File: config.mk
export PLATFORM = asap7
export DESIGN_NAME = dma_timing_ctrl
export DESIGN_NICKNAME = d
export VERILOG_FILES = /design/src/rtl/dma_timing_ctrl.sv
export SDC_FILE = /design/constraint.sdc
export NUM_CORES = 1
export LEC_CHECK = 0
export BUFFER_PORTS_ARGS = -buffer_cell BUFx2_ASAP7_75t_R
export CAP_MARGIN = 40
export CORE_MARGIN = 1
export CORE_UTILIZATION = 50
export CORNER = TC
export DETAILED_ROUTE_END_ITERATION = 10
export MAX_ROUTING_LAYER = M5
export PLACE_DENSITY_LB_ADDON = 0.08
export REMOVE_ABC_BUFFERS = 1
export SETUP_SLACK_MARGIN = 40.0
export SYNTH_ARGS = -nofsm -noshare
export SYNTH_HDL_FRONTEND = slang
export SYNTH_SLANG_ARGS = --single-unit
File: constraint.sdc
# times in ps, capacitances in fF
create_clock -name CLK -period 360 [get_ports CLK]
set_input_delay 0 -clock CLK [delete_from_list [all_inputs] [get_ports CLK]]
set_output_delay 0 -clock CLK [all_outputs]
set_load 2 [all_outputs]
File: src/rtl/dma_timing_ctrl.sv
// dma_timing_ctrl
// Single-service DMA bus-cycle sequencer for an 8237A-style controller.
// It walks the bus states SI/S0/S1/S2/S3/SW/S4 and holds the current
// address and word count. It also produces the bus control levels that
// the datapath stage gates onto the pins.
//
// Parameters
//   AW : address / count register width (>= 9)
//   UW : width of the upper address byte presented during ADSTB
//
// Ports
//   CLK, RESET          clock, asynchronous active-high reset
//   dreq_valid          resolved channel request (starts a service from SI)
//   dreq_active         live DREQ level, polled at S4 in demand mode
//   HLDA                CPU hold acknowledge (advances S0 -> S1)
//   READY               low at S3/SW inserts wait states
//   eop_in_n            external EOP, active-low, latched as terminate
//   xfer_type           00 verify, 01 write (IO->mem), 10 read (mem->IO), 11 verify
//   svc_mode            00 demand, 01 single, 10 block, 11 single
//   addr_dec            1 = decrement address after each transfer
//   ld_en/ld_addr/ld_count  base register load, honoured only in SI
//   hrq, dack, aen, adstb   bus control, active-high
//   ior, iow, memr, memw    bus strobes, active-low
//   eop                 active-low terminal-count pulse during S4
//   addr_out, addr_hi   current address and its upper byte
//   tc                  sticky terminal-count flag
//   busy                sequencer is outside SI
//
// Every output is a flop loaded from the next-state value, so no output
// has a combinational path from an input.

module dma_timing_ctrl #(
  parameter int AW = 16,
  parameter int UW = 8
) (
  input  logic          CLK,
  input  logic          RESET,
  input  logic          dreq_valid,
  input  logic          dreq_active,
  input  logic          HLDA,
  input  logic          READY,
  input  logic          eop_in_n,
  input  logic [1:0]    xfer_type,
  input  logic [1:0]    svc_mode,
  input  logic          addr_dec,
  input  logic          ld_en,
  input  logic [AW-1:0] ld_addr,
  input  logic [AW-1:0] ld_count,
  output logic          hrq,
  output logic          dack,
  output logic          aen,
  output logic          adstb,
  output logic          ior,
  output logic          iow,
  output logic          memr,
  output logic          memw,
  output logic          eop,
  output logic [AW-1:0] addr_out,
  output logic [UW-1:0] addr_hi,
  output logic          tc,
  output logic          busy
);

  typedef enum logic [2:0] {SI, S0, S1, S2, S3, SW, S4} state_t;

  localparam logic [AW-1:0] ONE = {{(AW-1){1'b0}}, 1'b1};

  state_t        state;
  state_t        state_nxt;
  logic [AW-1:0] addr_q;
  logic [AW-1:0] count_q;
  logic [AW-1:0] addr_upd;
  logic          term_q;
  logic          is_wr;
  logic          is_rd;
  logic          tc_hit;
  logic          byte_carry;
  logic          term_now;
  logic          stop_after;
  logic          in_active;

  assign is_wr      = (xfer_type == 2'b01);
  assign is_rd      = (xfer_type == 2'b10);
  assign addr_upd   = addr_dec ? (addr_q - ONE) : (addr_q + ONE);
  // A change in the upper address bits means the external latch holding
  // A15..A8 is stale, so the next transfer must pass through S1 again.
  assign byte_carry = (addr_upd[AW-1:8] != addr_q[AW-1:8]);
  // Terminal count is judged on the count before its S4 decrement, so a
  // programmed count N moves N+1 words.
  assign tc_hit     = (count_q == '0);
  // An EOP arriving in S4 itself still ends the service after this cycle.
  assign term_now   = term_q | ~eop_in_n;
  assign stop_after = tc_hit | term_now | svc_mode[0] |
                      ((svc_mode == 2'b00) & ~dreq_active);
  assign in_active  = (state inside {S1, S2, S3, SW, S4});

  assign addr_out = addr_q;
  assign addr_hi  = addr_q[UW+7:8];

  always_comb begin
    state_nxt = state;
    case (state)
      SI:      if (dreq_valid && !ld_en) state_nxt = S0;
      S0:      if (HLDA) state_nxt = S1;
      S1:      state_nxt = S2;
      S2:      state_nxt = S3;
      S3, SW:  state_nxt = READY ? S4 : SW;
      S4: begin
        if (stop_after)      state_nxt = SI;
        else if (byte_carry) state_nxt = S1;
        else                 state_nxt = S2;
      end
      default: state_nxt = SI;
    endcase
  end

  always_ff @(posedge CLK or posedge RESET) begin
    if (RESET) begin
      state   <= SI;
      addr_q  <= '0;
      count_q <= '0;
      term_q  <= 1'b0;
      tc      <= 1'b0;
      hrq     <= 1'b0;
      busy    <= 1'b0;
      aen     <= 1'b0;
      adstb   <= 1'b0;
      dack    <= 1'b0;
      ior     <= 1'b1;
      iow     <= 1'b1;
      memr    <= 1'b1;
      memw    <= 1'b1;
      eop     <= 1'b1;
    end else begin
      state <= state_nxt;

      if (state == SI && ld_en) begin
        addr_q  <= ld_addr;
        count_q <= ld_count;
      end else if (state == S4) begin
        addr_q  <= addr_upd;
        count_q <= count_q - ONE;
      end

      if (state == SI)
        term_q <= 1'b0;
      else if (in_active && !eop_in_n)
        term_q <= 1'b1;

      if (state == SI && ld_en)
        tc <= 1'b0;
      else if (state_nxt == S4 && tc_hit)
        tc <= 1'b1;

      hrq   <= (state_nxt != SI);
      busy  <= (state_nxt != SI);
      aen   <= (state_nxt inside {S1, S2, S3, SW, S4});
      adstb <= (state_nxt == S1);
      dack  <= (state_nxt inside {S2, S3, SW, S4});
      ior   <= ~(is_wr && (state_nxt inside {S2, S3, SW}));
      memr  <= ~(is_rd && (state_nxt inside {S2, S3, SW}));
      memw  <= ~(is_wr && (state_nxt inside {S3, SW}));
      iow   <= ~(is_rd && (state_nxt inside {S3, SW}));
      eop   <= ~((state_nxt == S4) && tc_hit);
    end
  end

endmodule

==> results.toml, run 1 <==
[detailed_routing]
first_iter_violations = 179
drc = 0
via_per_inst = 6.34
routedWlPerCell_um = 1.65
ant_nets = 0
finalWirelength_mm = 1.09
num_vias = 4178
dr.pass1.iters = 4

[min_path]
holdPathEnd = "addr_out[13]"
min_path_type = "input pin to register"
holdCritStartpoint = "ld_addr[13]"
hold_depth = 5

[power_and_ir_drop]
ir_worst_vdd_mv = 4.28
power.density_nw_per_um2 = 14800
leakage_uw = 0.0487

[floorplanning]
start_util_pct = 51.4
rows = 35
die_w_um = 11.7
dieArea_um2 = 136
die_height_um = 11.7
core_um2 = 90.8
ioPinCount = 80

[layout]
final_nets = 634
area_delta_synth_final_pct = 39.6
finalInstanceArea_um2 = 65.2
antennaDiodeCount = 0
fin_util_pct = 71.8
drive_above_1_share_pct = 52.1

[global_routing]
grtUsageTotal_pct = 13.0
grt_pass1_wl_mm = 1.82
grt-ovfl-total = 0
grt_max_degree = 33
grt_pass1_vias = 4047

[logic_synthesis]
syn_avg_cell_area_um2 = 0.132
synth_largest_area_cell = "DFFASRHQNx1"
ys_ff_latch = 46
yosysWarningCount = 1
yosysUniqueCellTypes = 34
synth_top_cell_area_share_pct = 37.3
netlist_instances = 355
synthTopCellsByArea = "DFFASRHQNx1 37%, XNOR2x2 7.6%, AO21x1 6.0%, BUFx2 5.1%, AND2x2 4.7%"
synthArstFlopShare_pct = 100
netlist_area_um2 = 46.7
ys_seq_area_share_pct = 37.3
synth.top_cells.by_count = "46 x DFFASRHQNx1, 46 x INVx1, 33 x BUFx2"
ys.flop_type = "DFFASRHQNx1"

[run_status]
run_status = "complete, no violations"

[timing]
fin_crit_ps = 322
clock_skew_ps = 6.83
rsz0062_at_grt = "yes"
fin_crit_sh_pct = 89.3
slew_viol_final = 0
relSlewSlack_pct = 65.1
finalHoldViolations = 0
tightest_slew_ps = 112
fmax_mhz = 3110
fin_ws_ps = 38.4
whs_ps = 1.90
fin_tns_setup_ps = 0
setup-violations-final = 0

[placement]
placed_area_um2 = 55.3
pre_cts_slack_ps = 35.0
gp_congestion = 0.592
port-buffer-count = 79
place_hpwl_um = 748

[cts]
cts_max_path_buffers = 2
cts_root_buffer = "BUFx2"
cts_sinks = 46
h-tree-depth = 2
cts_made_buffers = 5
clk_pin_slew_ps = 50
insertion_delay_ps = 59
cts_tree = "built"

[critical_path]
crit_arrival_ps = 367
rr_worst_depth = 7
reg2reg_from = "addr_out[1]"
critPathMaxFanout = 5
crit_path_start_kind = "register"
r2r-end = "addr_out[13]"
reg2reg_setup_slack_ps = 38
cp.required_ps = 406
critical_path_class = "register to register"
end_kind = "register"

[flow_run]
cap_violations = 0
## cells in the final DEF (no fill, tap or decap), drive strengths merged, types with 3 or more instances in the layout
cell,netlist,final
DFFASRHQN,46,46
AND3,18,18
AND2,25,25
NAND3,4,4
BUF,34,220
OA211,5,5
OR3,14,14
OA21,11,11
NOR2,5,5
AOI21,4,4
INV,46,49
TIEHI,1,46
NAND2,13,13
XNOR2,22,22
OR4,17,17
AND5,10,10
AO21,32,32
AND4,14,14
AO221,3,3
OAI21,5,5
OR5,5,5
OR2,8,8
## repair_timing
action                                  in CTS  in global routing
hold endpoints to repair                    57                  4
hold buffers                                98                  4
gates cloned                                 0                  0
pin swaps                                    3                  7
resized for setup                            2                  5
setup buffers                               10                  8
endpoints found under the setup margin       8                 10
## power by group
part / switching (µW) / leakage, µW / internal, µW
Combinational: 257 / 0.0398 / 314
Sequential: 81.3 / 0.00814 / 239
Clock: 57.3 / 0.000725 / 19.7
## layer usage
layer  vias up  global-route usage (%)  wire [µm]
M3         278                    21.4        549
M2        2211                    22.1        386
M5           0                    2.14         32
M4          47                    2.69        120
M7           -                       -          0
M1        1642                       -          -
M6           0                       -          0
## worst max path at each step
| stage | endpoint | cells past startpoint | from |
|---|---|---|---|
| after floorplan | addr_out[10] | 8 | addr_out[0] |
| after global placement | ior | 9 | addr_out[0] |
| after detailed placement | addr_out[14] | 8 | addr_out[0] |
| after CTS | addr_out[13] | 7 | addr_out[0] |
| after global routing | addr_out[13] | 7 | addr_out[1] |
| final | addr_out[13] | 7 | addr_out[1] |
## area by class of cell
type | count | area, µm²
clock buffer | 5 | 0.365
clock inverter | 3 | 0.306
fill | 530 | 25.6
inverter | 46 | 2.06
multi-input combinational | 228 | 24.8
sequential | 46 | 17.4
tap | 70 | 2.04
tie | 46 | 2.01
timing repair buffer | 215 | 16.2
## logic make-up after synthesis
family                     count (synthesis)  synth area share (%)
AOI/OAI and AO/OA                         71                  16.6
xor gates and xnor gates                  23                  7.90
adders and majority gates                  1                 0.437
buffers and inverters                     80                  9.77
DFF                                       46                  37.3
other                                      1                0.0936
and+or+nand+nor                          133                  27.8
## critical path, cell delays in order, from the launching register on
cell and delay [ps]:
DFFASRHQNx1 74, BUFx3 29, OR5x1 44, OR4x1 44, OR5x1 48, AND2x2 22, XNOR2x2 28, OA21x2 20
## per-stage QoR
stage               total power [µW]  instances
global placement                 808        531
detailed placement               811        531
finish                           968        659
floorplan                        680        366
CTS                              942        647
global route                    1010        659
(Power assumes the default switching activity.)
==> inputs of run 2 (changes only) <==
--- a/config.mk
+++ b/config.mk
@@ -7,6 +7,7 @@
 export LEC_CHECK = 0
 export BUFFER_PORTS_ARGS = -buffer_cell BUFx2_ASAP7_75t_R
 export CAP_MARGIN = 40
+export CORE_ASPECT_RATIO = 0.5
 export CORE_MARGIN = 1
 export CORE_UTILIZATION = 50
 export CORNER = TC
==> run 2 against run 1 <==
Final cell count is 6.4% lower. Worst hold slack lost 0.091 ps. Non-clock buffer count shrank 22. Via count grew 0.31%. First-iteration DRC count shrank 41%. Sequential cell count unchanged. Sequential share of layout area rose by 0.84 points. Global-route usage fell by 0.090 points. Wire length up 1.3%. Register-to-register slack worse by 3 ps. Clock power increased by 27%. Sequential power about the same. Largest cell class unchanged.
==> results.toml, run 2 (synthesis gave the netlist of run 1 again) <==
[detailed_routing]
wl_m3_um = 535
first_iter_violations = 105
via_per_inst = 6.79
num_vias = 4191
drt-m2-wl_um = 403
ant_nets = 0
dr.pass1.iters = 4
finalWirelength_mm = 1.10
route.m4.wl_um = 124
routedWlPerCell_um = 1.78
drc = 0

[cts]
h-tree-depth = 2
cts_max_path_buffers = 2
cts_made_buffers = 5
insertion_delay_ps = 58
cts_tree = "built"
cts_sinks = 46
cts_root_buffer = "BUFx4"
clk_pin_slew_ps = 26

[global_routing]
grt_pass1_vias = 4015
grt-ovfl-total = 0
grtUsageTotal_pct = 12.9
grt_pass1_wl_mm = 1.80
grt_max_degree = 47

[power_and_ir_drop]
swShare_pct = 39.7
pwr-share-seq_pct = 33.0
power.total_uw = 975
ir_worst_vdd_mv = 4.01
p_switching_uw = 387
leakage_uw = 0.0477
power.density_nw_per_um2 = 15400
p_clk_share_pct = 10.1
internal_power_uw = 587
combPwrFrac_pct = 57.0

[placement]
gp_congestion = 0.625
place_hpwl_um = 774
placed_area_um2 = 54.7
placed_cells = 510
port-buffer-count = 79
pre_cts_slack_ps = 19.2

[critical_path]
critical_path_class = "register to register"
critPathMaxFanout = 3
crit_path_start_kind = "register"
slowest_stage = "DFFASRHQNx1"
critPathMaxStageDelay_ps = 66
crit_arrival_ps = 365
end_kind = "register"
cp_cell_sequence = "INVx2, FAx1, BUFx3, AND4x1, AO21x1, AND5x1, OR4x1, AND3x1"
cp.required_ps = 401

[floorplanning]
ioPinCount = 80
start_util_pct = 50.9
dieArea_um2 = 138
die_height_um = 8.84
die_w_um = 15.7
core_um2 = 91.9
rows = 25

[layout]
area_delta_synth_final_pct = 35.3
antennaDiodeCount = 0
final_nets = 612
final_common_cell = "BUFx2"
drive_above_1_share_pct = 49.9
finalInstanceArea_um2 = 63.2
final_cell_mix = "161 x BUFx2, 46 x DFFASRHQNx1, 46 x TIEHIx1"
finalNonFillerCells = 617

[timing]
fin_tns_setup_ps = 0
fmax_mhz = 3080
slew_viol_final = 0
relSlewSlack_pct = 29.4
fin_crit_sh_pct = 90.1
finalHoldViolations = 0
setup-violations-final = 0
rsz0062_at_grt = "yes"
fin_crit_ps = 324
clock_skew_ps = 3.64
fin_ws_ps = 35.7
tightest_slew_ps = 226

[flow_run]
cap_violations = 0

[min_path]
min_path_type = "input pin to register"

[run_status]
run_status = "complete, no violations"
[run 2: changes by cell type in the layout (fill, tap and decap cells not counted), moves of 2 or more]
cell | previous run | this run
AND2x2 | 23 | 25
BUFx3 | 34 | 32
AND2x4 | 2 | 0
BUFx4 | 0 | 5
BUFx2 | 186 | 161
[run 2: routing by layer]
metal	share of wire (%)	up-vias	GRT usage, %
M1	-	1597	-
M2	37	2233	21.5
M3	49	310	21.0
M4	11	51	3.25
M5	3.5	0	2.42
M6	0	0	-
M7	0	-	-
[run 2: cell type report]
| cell class | instances | area [µm²] |
|---|---|---|
| clock buffer | 8 | 0.962 |
| fill | 525 | 28.6 |
| inverter | 46 | 2.06 |
| multi-input combinational | 228 | 24.7 |
| sequential | 46 | 17.4 |
| tap | 50 | 1.46 |
| tie | 46 | 2.01 |
| timing repair buffer | 193 | 14.6 |
[run 2: repair_timing]
| item | 4_1_cts | 5_1_grt |
|---|---|---|
| pin swaps | 5 | 10 |
| resized for setup | 3 | 0 |
| hold buffers | 81 | 0 |
| setup buffers | 9 | 9 |
| hold endpoints to repair | 83 | 0 |
| setup endpoints to repair | 9 | 10 |
[run 2: path summary, 6_finish.rpt]
kind | endpoint | slack, ps | cells after the start | start
worst max register to register | addr_out[14] | 36 | 8 | addr_out[0]
min in group asynchronous | state[0] | 8 | 3 | RESET
max in group asynchronous | ior | 261 | 3 | RESET
worst max-delay path | addr_out[14] | 36 | 8 | addr_out[0]
worst min register to register | term_q | 60 | 1 | term_q
worst min-delay path | addr_out[15] | 2 | 4 | ld_addr[15]
[run 2: per-stage QoR]
stage / util [%] / hold WS [ps]
after global routing: 68.8 / 0.551
after CTS: 68.0 / 0.586
final: 68.8 / 1.81
after detailed placement: 59.6 / 23.4
after floorplan: - / 3.91
after global placement: 59.6 / 22.2
[run 2: power groups by stage]
stage / Combinational [µW] / Sequential (µW) / Clock [µW]
2_1_floorplan: 347 / 333 / 0
3_3_place_gp: 479 / 329 / 0
3_5_place_dp: 484 / 331 / 0
4_1_cts: 530 / 323 / 99.4
5_1_grt: 579 / 325 / 103
6_report: 555 / 321 / 98.1
[run 2: critical path, delay by kind of cell (launching register included)]
kind                       cells  cell delay (ps)
and+or+nand+nor                4              128
DFF                            1               66
buffers and inverters          2               45
adders and majority gates      1               37
AOI/OAI and AO/OA              1               30
==> inputs of run 3 (changes only) <==
--- a/config.mk
+++ b/config.mk
@@ -13,7 +13,7 @@
 export CORNER = TC
 export DETAILED_ROUTE_END_ITERATION = 10
 export MAX_ROUTING_LAYER = M5
-export PLACE_DENSITY_LB_ADDON = 0.08
+export PLACE_DENSITY = 0.81
 export REMOVE_ABC_BUFFERS = 1
 export SETUP_SLACK_MARGIN = 40.0
 export SYNTH_ARGS = -nofsm -noshare
==> run 3 against run 2 <==
Wire length is 5.2% lower. Utilization is 0.29 points lower. Final cell count is 0.32% lower. Sequential power hardly changed. Clock skew is 0.22 ps lower. Combinational power is 2% lower. Highest routed layer unchanged. Critical path type unchanged. Clock power is 10% lower. Critical endpoint is now addr_out[13].
==> results.toml, run 3 (synthesis gave the netlist of run 1 again) <==
[global_routing]
grt_pass1_vias = 3778
grt_pass1_wl_mm = 1.67
grt_max_degree = 47
grtUsageTotal_pct = 11.9
grt-ovfl-total = 0

[layout]
finalNonFillerCells = 615
area_delta_synth_final_pct = 34.8
fillers = 501
final_nets = 610
drive_above_1_share_pct = 49.9
final_cell_mix = "162 x BUFx2, 46 x DFFASRHQNx1, 46 x TIEHIx1"
regArea_um2 = 17.4
final_common_cell = "BUFx2"
antennaDiodeCount = 0
multi_input_area_um2 = 24.7
fin_util_pct = 68.5

[critical_path]
crit_top_cell = "OR5x1"
critical_path_class = "register to register"
slowest_stage = "DFFASRHQNx1"
critPathMaxFanout = 2
crit_path_start_kind = "register"
critPathMaxStageDelay_ps = 68
end_kind = "register"
cp.required_ps = 402
cp_cell_sequence = "BUFx3, OR5x1, OR4x1, OR5x1, AND2x2, XNOR2x2, OA21x2"
crit_arrival_ps = 359

[timing]
finalHoldViolations = 0
slew_viol_final = 0
rsz0062_at_grt = "yes"
fmax_mhz = 3160
fin_ws_ps = 43.3
tightest_slew_ps = 223
clock_skew_ps = 3.42
setup-violations-final = 0
fin_crit_sh_pct = 88.0
fin_tns_setup_ps = 0
fin_crit_ps = 317
relSlewSlack_pct = 30.4
whs_ps = 1.55

[cts]
cts_made_buffers = 5
h-tree-depth = 2
insertion_delay_ps = 58
cts_max_path_buffers = 2
clk_pin_slew_ps = 27
cts_tree = "built"
cts_sinks = 46
cts_root_buffer = "BUFx4"

[floorplanning]
start_util_pct = 50.9
die_w_um = 15.7
die_height_um = 8.84
ioPinCount = 80
dieArea_um2 = 138
rows = 25
core_um2 = 91.9

[detailed_routing]
first_iter_violations = 90
finalWirelength_mm = 1.04
dr.pass1.iters = 4
num_vias = 4154
ant_nets = 0
drc = 0
routedWlPerCell_um = 1.70
via_per_inst = 6.75

[placement]
gp_congestion = 0.620
port-buffer-count = 79
place_hpwl_um = 721
placed_cells = 511
pre_cts_slack_ps = 36.2

[min_path]
min_path_type = "input pin to register"

[flow_run]
cap_violations = 0

[power_and_ir_drop]
ir_worst_vdd_mv = 4.21
leakage_uw = 0.0472
power.density_nw_per_um2 = 15200

[run_status]
run_status = "complete, no violations"
## run 3: where the power goes
| group | switching (µW) | leakage (µW) | internal [µW] |
|---|---|---|---|
| combinational | 252 | 0.0381 | 294 |
| sequential | 81.7 | 0.00814 | 240 |
| clock | 51.2 | 0.000989 | 36.9 |
| total | 385 | 0.0472 | 571 |
## run 3: routing by layer
layer	wire [µm]	part of all wire (%)	up-vias	GRT usage [%]
M1	-	-	1593	-
M2	377	36	2226	20.2
M3	508	49	281	18.9
M4	112	11	54	2.68
M5	46	4.4	0	2.94
M6	0	0	0	-
M7	0	0	-	-
## run 3: final timing paths
kind	start	end	slack (ps)	cells after the start
max	addr_out[0]	addr_out[13]	43	7
min	xfer_type[0]	memr	2	4
max reg2reg	addr_out[0]	addr_out[13]	43	7
min reg2reg	term_q	term_q	64	1
max in group asynchronous	RESET	eop	271	3
min in group asynchronous	RESET	aen	4	3
## run 3: cell type report
type,instances,area share [%]
repair buffers,191,23.0
well taps,50,2.32
multi-input cells,228,39.2
flip-flops and latches,46,27.7
inverters,46,3.27
tie cells,46,3.20
clock buffers,6,1.09
clock inverters,2,0.232
## run 3: stage by stage
| step | power (µW) | instance area (µm²) |
|---|---|---|
| 6_report | 956 | 63.0 |
| 5_1_grt | 988 | 63.0 |
| 4_1_cts | 932 | 62.0 |
| 3_5_place_dp | 816 | 54.9 |
| 3_3_place_gp | 810 | 54.9 |
| 2_1_floorplan | 680 | 46.1 |
## run 3: timing repair
item / 4_1_cts / 5_1_grt
gates resized for setup: 2 / 2
cloned: 0 / 0
hold endpoints to repair: 83 / 1
setup endpoints to repair: 7 / 8
pin swaps: 2 / 6
setup buffers: 3 / 10
hold buffers: 82 / 1
## run 3: worst max-delay path: cells and delay by family, from the launching register on
| family | cells | cell delay (ps) |
|---|---|---|
| xor gates and xnor gates | 1 | 28 |
| buffers and inverters | 1 | 26 |
| DFF | 1 | 68 |
| and+or+nand+nor | 4 | 160 |
| AOI/OAI and AO/OA | 1 | 20 |
